**config.mk**
```make
export PLATFORM = ihp-sg13g2
export DESIGN_NAME = thr_pwm_ctrl
export DESIGN_NICKNAME = d
export VERILOG_FILES = /design/src/rtl/thr_pwm_ctrl.sv
export SDC_FILE = /design/constraint.sdc
export NUM_CORES = 1
export LEC_CHECK = 0
export BUFFER_PORTS_ARGS = -buffer_cell sg13g2_buf_2
export CAP_MARGIN = 20
export CORE_ASPECT_RATIO = 0.5
export CORE_MARGIN = 22
export CORE_UTILIZATION = 35
export DETAILED_ROUTE_END_ITERATION = 10
export GPL_TIMING_DRIVEN = 0
export PLACE_DENSITY_LB_ADDON = 0.25
export RECOVER_POWER = 25
export SLEW_MARGIN = 30
export SYNTH_ARGS = -nofsm -noshare
export SYNTH_HDL_FRONTEND = slang
export SYNTH_SLANG_ARGS = --single-unit
```
**constraint.sdc**
```tcl
create_clock -name clk -period 2.3 [get_ports clk]
set_clock_uncertainty 0.1 [all_clocks]
set_input_delay 0.345 -clock clk [delete_from_list [all_inputs] [get_ports clk]]
set_output_delay 0.345 -clock clk [all_outputs]
set_load 0.02 [all_outputs]
```
**src/rtl/thr_pwm_ctrl.sv**
```systemverilog
// thr_pwm_ctrl: VIL/VIH threshold shadows, period-aligned apply and
// settle sequencing, and the registered PWM pair that drives the AFE.
//
// Ports:
//   clk, rst_n          clock, async active-low reset
//   cfg_wrt/sel/data    one-cycle write of a code to VIL (0) or VIH (1)
//   cfg_busy            write pending or settling
//   cfg_done            one-cycle pulse once every write is applied
//                       and has been held for a full period
//   thr_err, err_clr    sticky ordering error and its clear
//   vil_cur, vih_cur    codes currently driving the PWMs
//   VIL_PWM, VIH_PWM    registered PWM outputs to the AFE
//
// Optional: define THR_ORDER_CHK_EN to refuse any apply that would
// leave VIL >= VIH; thr_err then flags the dropped update. Without it
// codes apply unconditionally and thr_err is tied low.

module thr_pwm_ctrl #(
   parameter int         PER_BITS = 10,
   parameter logic [7:0] VIL_RST  = 8'h55,
   parameter logic [7:0] VIH_RST  = 8'hAA
) (
   input  logic       clk,
   input  logic       rst_n,
   input  logic       cfg_wrt,
   input  logic       cfg_sel,
   input  logic [7:0] cfg_data,
   output logic       cfg_busy,
   output logic       cfg_done,
   output logic       thr_err,
   input  logic       err_clr,
   output logic [7:0] vil_cur,
   output logic [7:0] vih_cur,
   output logic       VIL_PWM,
   output logic       VIH_PWM
);

   typedef enum logic [1:0] {
      IDLE   = 2'd0,
      PEND   = 2'd1,
      SETTLE = 2'd2
   } state_t;

   state_t              state;
   logic [PER_BITS-1:0] per_cnt;
   logic [PER_BITS-1:0] per_nxt;
   logic                bnd;

   logic [7:0]          vil_shd;
   logic [7:0]          vih_shd;
   logic [1:0]          pend;
   logic [1:0]          pend_nxt;
   logic [1:0]          wr_mask;

   logic                apply;
   logic                ord_bad;
   logic                take;
   logic [7:0]          vil_cand;
   logic [7:0]          vih_cand;
   logic [7:0]          vil_nxt;
   logic [7:0]          vih_nxt;

   logic [PER_BITS:0]   cnt_ext;
   logic [PER_BITS:0]   vil_lim;
   logic [PER_BITS:0]   vih_lim;
   logic                vil_pwm_nxt;
   logic                vih_pwm_nxt;

   always_comb begin
      per_nxt  = per_cnt + 1'b1;
      bnd      = &per_cnt;

      // pend is the registered flag set, so a write landing on the
      // boundary cycle is not seen here and waits a full period
      apply    = bnd && (state != IDLE) && (|pend);

      vil_cand = pend[0] ? vil_shd : vil_cur;
      vih_cand = pend[1] ? vih_shd : vih_cur;

`ifdef THR_ORDER_CHK_EN
      ord_bad  = (vil_cand >= vih_cand);
`else
      ord_bad  = 1'b0;
`endif

      take     = apply && !ord_bad;
      vil_nxt  = take ? vil_cand : vil_cur;
      vih_nxt  = take ? vih_cand : vih_cur;

      // applying (or rejecting) consumes every pending flag; a write
      // in the same cycle re-arms its channel for the next boundary
      wr_mask  = {cfg_wrt & cfg_sel, cfg_wrt & ~cfg_sel};
      pend_nxt = (apply ? 2'b00 : pend) | wr_mask;

      // high while next count <= 4*code+1: 4*code+2 clocks per period,
      // so the AFE's cntr[9:2] lands exactly on the code
      cnt_ext  = {1'b0, per_nxt};
      vil_lim  = (PER_BITS+1)'({vil_nxt, 2'b01});
      vih_lim  = (PER_BITS+1)'({vih_nxt, 2'b01});

      vil_pwm_nxt = (vil_nxt != 8'd0) && (cnt_ext <= vil_lim);
      vih_pwm_nxt = (vih_nxt != 8'd0) && (cnt_ext <= vih_lim);
   end

   always_ff @(posedge clk or negedge rst_n) begin
      if (!rst_n) begin
         per_cnt  <= '0;
         vil_cur  <= VIL_RST;
         vih_cur  <= VIH_RST;
         vil_shd  <= 8'd0;
         vih_shd  <= 8'd0;
         pend     <= 2'b00;
         VIL_PWM  <= 1'b0;
         VIH_PWM  <= 1'b0;
         state    <= IDLE;
         cfg_busy <= 1'b0;
         cfg_done <= 1'b0;
      end else begin
         per_cnt  <= per_nxt;
         vil_cur  <= vil_nxt;
         vih_cur  <= vih_nxt;
         VIL_PWM  <= vil_pwm_nxt;
         VIH_PWM  <= vih_pwm_nxt;
         pend     <= pend_nxt;
         cfg_done <= 1'b0;

         if (wr_mask[0]) vil_shd <= cfg_data;
         if (wr_mask[1]) vih_shd <= cfg_data;

         unique case (state)
            IDLE: begin
               if (cfg_wrt || (|pend)) begin
                  state    <= PEND;
                  cfg_busy <= 1'b1;
               end else begin
                  cfg_busy <= 1'b0;
               end
            end
            PEND: begin
               cfg_busy <= 1'b1;
               if (bnd) state <= SETTLE;
            end
            SETTLE: begin
               cfg_busy <= 1'b1;
               if (bnd) begin
                  if (|pend) begin
                     state <= SETTLE;
                  end else if (cfg_wrt) begin
                     // write on the closing boundary: not done yet
                     state <= PEND;
                  end else begin
                     state    <= IDLE;
                     cfg_busy <= 1'b0;
                     cfg_done <= 1'b1;
                  end
               end
            end
            default: begin
               state    <= IDLE;
               cfg_busy <= 1'b0;
            end
         endcase
      end
   end

`ifdef THR_ORDER_CHK_EN
   always_ff @(posedge clk or negedge rst_n) begin
      if (!rst_n) begin
         thr_err <= 1'b0;
      end else if (apply && ord_bad) begin
         thr_err <= 1'b1;
      end else if (err_clr) begin
         thr_err <= 1'b0;
      end
   end
`else
   logic unused_err_clr;
   assign unused_err_clr = err_clr;
   assign thr_err        = 1'b0;
`endif

endmodule

```
==> results of run 1 <==
==> critical path, cell delays in order (launching register included) <==
cell	delay (ps)
dfrbpq_1	230
and3_1	150
buf_8	90
and3_1	140
buf_8	80
buf_1	180
nand2_2	110
buf_1	170
mux2_1	200
a221oi_1	160
a221oi_1	100
o21ai_1	70
nand4_1	100
and3_1	110
==> kinds of logic (layout without fill, tap and decap cells) <==
family | Yosys count | after routing | share of synthesized area [%]
other cells | 1 | 1 | 0.161
buf+inv | 30 | 89 | 4.63
mux | 24 | 24 | 9.65
simple gates | 83 | 83 | 17.1
flops | 50 | 50 | 54.3
compound gates | 47 | 47 | 10.6
xor+xnor | 11 | 11 | 3.54
==> area by class of cell <==
cell class	count	area, um2
Buffer	6	78.0
Clock buffer	9	212
Clock inverter	6	32.7
Fill cell	794	7610
Inverter	24	131
Multi-Input combinational cell	165	1850
Sequential cell	50	2450
Tie cell	1	7.26
Timing Repair Buffer	44	363
==> routing by layer <==
metal	wire length, um	vias up
Metal2	4730	896
Metal5	0	-
Metal3	3850	30
Metal4	129	0
Metal1	-	1014
==> worst max-delay path by stage <==
stage | start | endpoint | slack, ps | cells after the start
after floorplan | per_cnt[0] | VIL_PWM | 660 | 11
after global placement | per_cnt[2] | VIL_PWM | 420 | 10
after detailed placement | per_cnt[2] | VIH_PWM | 180 | 13
after CTS | per_cnt[2] | VIH_PWM | 170 | 13
after global routing | per_cnt[1] | VIH_PWM | 20 | 13
final | per_cnt[2] | VIH_PWM | 200 | 13
==> layout by cell type (no fill, tap or decap), types with 2 or more instances in the layout <==
cell	n
nor4_1	5
or4_1	2
nor3_1	3
nand2_1	20
nor2_1	9
a221oi_1	5
inv_1	30
nand3_1	13
xnor2_1	7
dfrbpq_1	50
mux2_1	24
and2_1	5
buf_8	11
or2_1	7
o21ai_1	25
buf_2	25
nand4_1	5
xor2_1	4
nor2b_1	2
buf_1	23
and3_1	6
a21oi_1	10
a21o_1	6
==> sequential cells by signal, indices dropped and copies added, names as in the netlist <==
name      cells
VIH_PWM       1
vih_shd       8
vih_cur       8
cfg_busy      1
pend          2
state         2
cfg_done      1
vil_shd       8
VIL_PWM       1
per_cnt      10
vil_cur       8
==> power groups by stage <==
stage          Sequential [uW]  Clock, uW  Combinational [uW]
6_report                  1220        518                56.8
5_1_grt                   1230        561                61.0
4_1_cts                   1220        528                57.1
3_5_place_dp              1230          0                56.9
3_3_place_gp              1230          0                51.7
2_1_floorplan             1220          0                31.4
==> per-stage QoR <==
step           setup WS (ps)  cells  area (um2)
5_1_grt                 19.0    305        5120
3_5_place_dp             178    290        4890
3_3_place_gp             420    277        4790
4_1_cts                  169    305        5130
6_report                 195    305        5120
2_1_floorplan            656    246        4510
==> flow_summary.ini, run 1 <==
[critical_path]
rr_endpoint = VIH_PWM
crit_fanout = 8
reg2reg_slack_ps = 200
worstPathRequired_ps = 2270
rr_startpoint = per_cnt[2]
cp.arrival_ps = 2070
path_class = flip-flop to flip-flop
startpoint_type = flip-flop
end_kind = flip-flop
rr_worst_depth = 13

[detailed_routing]
drc = 0
dr_total_vias = 1940
wire_per_inst_um = 28.6
via_per_inst = 6.36
drt_iter0_markers = 71
drt_wl_total_um = 8710
ant_nets = 0
drtPass1Iterations = 4

[pwr]
p_sw_share_pct = 15.1
pwr-share-comb_pct = 3.2
seqPwrFrac_pct = 68.0
peakVddDrop_uv = 6230
intPower_uw = 1530
switching_power_uw = 271
p_leak_uw = 0.501
totalPowerFinal_uw = 1800
p_per_area_nw_per_um2 = 351
pwr-share-clk_pct = 28.8

[worst_hold_path]
hold_start = per_cnt[0]
hold_class = flip-flop to flip-flop
hold_end = per_cnt[0]
holdPathStages = 1

[logic_synthesis]
synth_commonest_cells = dfrbpq_1 (50), o21ai_1 (25), inv_1 (24), mux2_1 (24), nand2_1 (20)
synth-seq-area-share_pct = 54.3
synth_most_common_cell = dfrbpq_1
synth_ff_type = dfrbpq_1
syn_area_um2 = 4510
yosys_warnings = 1
yosysTopAreaCellShare_pct = 54.3
syn_avg_cell_area_um2 = 18.3
ys_types = 31
synth_seq_cells = 50
synth_area_leader_cell = dfrbpq_1
syn-num-nets = 259
synth_cells = 246
ys_top_cells_by_area = dfrbpq_1 (54%), mux2_1 (9.7%), o21ai_1 (5.0%)

[floorplanning]
nWellTaps = 0
core_um2 = 12700
die-width_um = 205
design.die.area_um2 = 25400
die-height_um = 124
num_rows = 21
boundaryPins = 34
start_util_pct = 35.4

[finish]
final_nets = 314
final_core_util_pct = 40.2
drive_above_1_share_pct = 12.5
diodes = 0
areaGrowthSynthToFinish_pct = 13.5

[timing]
drv_fanout = 0
final_max_slew_viol_count = 0
slew_headroom_pct = 85.7
tns_ps = 0
fmax_mhz = 475
period_share_pct = 91.5
rsz0062_at_grt = no
min_period_ps = 2100
hold_violations = 0
hold-worst-slack_ps = 198
setup_viol = 0
tightestPinTransition_ps = 358

[global_routing]
antenna_found_initial = 0
grt_pass1_vias = 2049
grt.total_usage_pct = 4.72
busiest_layer = Metal2
grt_overflow = 0
grt_max_degree = 9
grt_use_metal4_pct = 0
grtUsagemetal3_pct = 7.87
grtUsagemetal2_pct = 11.4
grt_pass1_wl_um = 13500

[cts]
cts_setup_buffers = 0
htreeDepth = 3
ctsHoldBuffers = 0
clk_path_buf_depth = 2
clk_latency_ps = 180
cts_buffers = 9
clock_sinks = 50
cts_resized = 0
cts.reportedPaths.clkPinSlew_ps = 30
cts_root_buf = buf_8
cts_tree = built

[placement]
gp_congestion = 0.478
hpwl_um = 6850
place.port_buffers = 31

[job]
max-cap-violations = 0

[run_status]
status = finished, final reports clean
No activity file was read; power rests on OpenSTA's default activity.
==> run 2, diff against run 1 <==
Settings changed: CORE_ASPECT_RATIO 0.5 to unset, REMOVE_ABC_BUFFERS set to 1.
==> flow_summary.ini, run 2 (synthesis gave the netlist of run 1 again) <==
[run_status]
status = finished, final reports clean

[finish]
areaGrowthSynthToFinish_pct = 10.3
fillers = 765
drive_above_1_share_pct = 13.7
finalNonFillerCells = 300
stdcell_area_um2 = 4980
final_cell_mix = dfrbpq_1 (50), inv_1 (30), buf_2 (30)
diodes = 0
largest_register_ffs = 10
final_nets = 309
regMostFlops = per_cnt
seq_area_um2 = 2450
multi_input_comb_area_um2 = 1850
mostFrequentLayoutCell = dfrbpq_1
final_core_util_pct = 40.1

[cts]
ctsHoldBuffers = 0
cts_buffers = 9
cts.reportedPaths.clkPinSlew_ps = 50
clk_latency_ps = 240
clock_sinks = 50
cts_resized = 0
cts_tree = built
cts_setup_buffers = 0
clk_path_buf_depth = 2
cts_root_buf = buf_4
htreeDepth = 3

[timing]
rsz0062_at_grt = no
tns_ps = 0
period_share_pct = 90.4
final_max_slew_viol_count = 0
hold_violations = 0
tightestPinTransition_ps = 346
slew_headroom_pct = 86.2
fmax_mhz = 481
setup_viol = 0
min_period_ps = 2080
drv_fanout = 0

[global_routing]
grt.total_usage_pct = 4.95
grt_pass1_vias = 2028
antenna_found_initial = 0
grt_pass1_wl_um = 13400
grt_max_degree = 9
grt_overflow = 0

[job]
max-cap-violations = 0

[detailed_routing]
drc = 0
ant_nets = 0
drt_iter0_markers = 130
via_per_inst = 6.35
drt_wl_total_um = 8580
wire_per_inst_um = 28.6
drtPass1Iterations = 4
dr_total_vias = 1904

[floorplanning]
nWellTaps = 0
num_rows = 29
start_util_pct = 36.3
design.die.area_um2 = 24800
boundaryPins = 34
core_um2 = 12400
die-width_um = 158
die-height_um = 158

[pwr]
p_leak_uw = 0.488
p_per_area_nw_per_um2 = 325
peakVddDrop_uv = 2990
totalPowerFinal_uw = 1620

[critical_path]
worstPathRequired_ps = 2320
path_common_cell = and3_1
crit_chain = and3_1 -> and3_1 -> buf_1 -> nand2_2 -> buf_1 -> mux2_1 -> a221oi_1 -> a221oi_1 -> o21ai_1 -> nand4_1 -> and3_1
end_kind = flip-flop
crit_slowest_cell = dfrbpq_1
startpoint_type = flip-flop
crit_fanout = 8
path_class = flip-flop to flip-flop
rr_startpoint = per_cnt[0]
cp.arrival_ps = 2100
crit_path_max_incr_delay_ps = 240
startpoint = per_cnt[0]

[worst_hold_path]
hold_class = flip-flop to flip-flop
hold_start = per_cnt[0]

[placement]
place.port_buffers = 31
dpl-instance-area_um2 = 4820
place_inst = 285
gp_congestion = 0.480
hpwl_um = 6840
## run 2: cell types whose count changed in the layout (fill, tap and decap cells not counted)
cell   previous run  this run
buf_2            25        30
buf_8            11         0
buf_1            23        15
buf_4             0         9
## run 2: per-stage QoR
step | hold WS [ps] | setup WS [ps]
floorplan | 169 | 496
global placement | 192 | 186
detailed placement | 201 | 227
CTS | 199 | 198
global route | 186 | 71.6
finish | 208 | 221
## run 2: critical path, delay by kind of cell, from the launching register on
family | cells | cell delay [ps]
compound gates | 3 | 340
simple gates | 5 | 750
buf+inv | 2 | 370
flops | 1 | 240
mux | 1 | 170
## run 2: layout make-up
class                           count  share of cell area, %
Inverter                           24                   2.62
Tie cell                            1                  0.146
Clock inverter                      6                  0.656
Clock buffer                        9                   2.62
Timing Repair Buffer               45                   7.66
Sequential cell                    50                   49.2
Multi-Input combinational cell    165                   37.1
## run 2: routing by layer
metal | wire length, um | share of wire (%) | vias to the layer above | GRT usage [%]
Metal4 | 192 | 2.2 | 0 | 0
Metal5 | 0 | 0 | - | 0
Metal2 | 4390 | 51 | 861 | 11.9
Metal1 | - | - | 1002 | -
Metal3 | 4000 | 47 | 41 | 8.35
## run 2: final timing paths
path	endpoint	cells after the start	slack (ps)
max	VIH_PWM	11	220
min in group asynchronous	vil_cur[3]	2	310
min reg2reg	per_cnt[0]	1	210
max in group asynchronous	vih_shd[7]	5	1050
max reg2reg	VIH_PWM	11	220
min	per_cnt[0]	1	210
## run 2: report_power, final
part,internal (uW),total [uW],switching (uW)
Sequential,1190,1220,25.5
Clock,152,346,193
Combinational,31.4,55.8,24.4
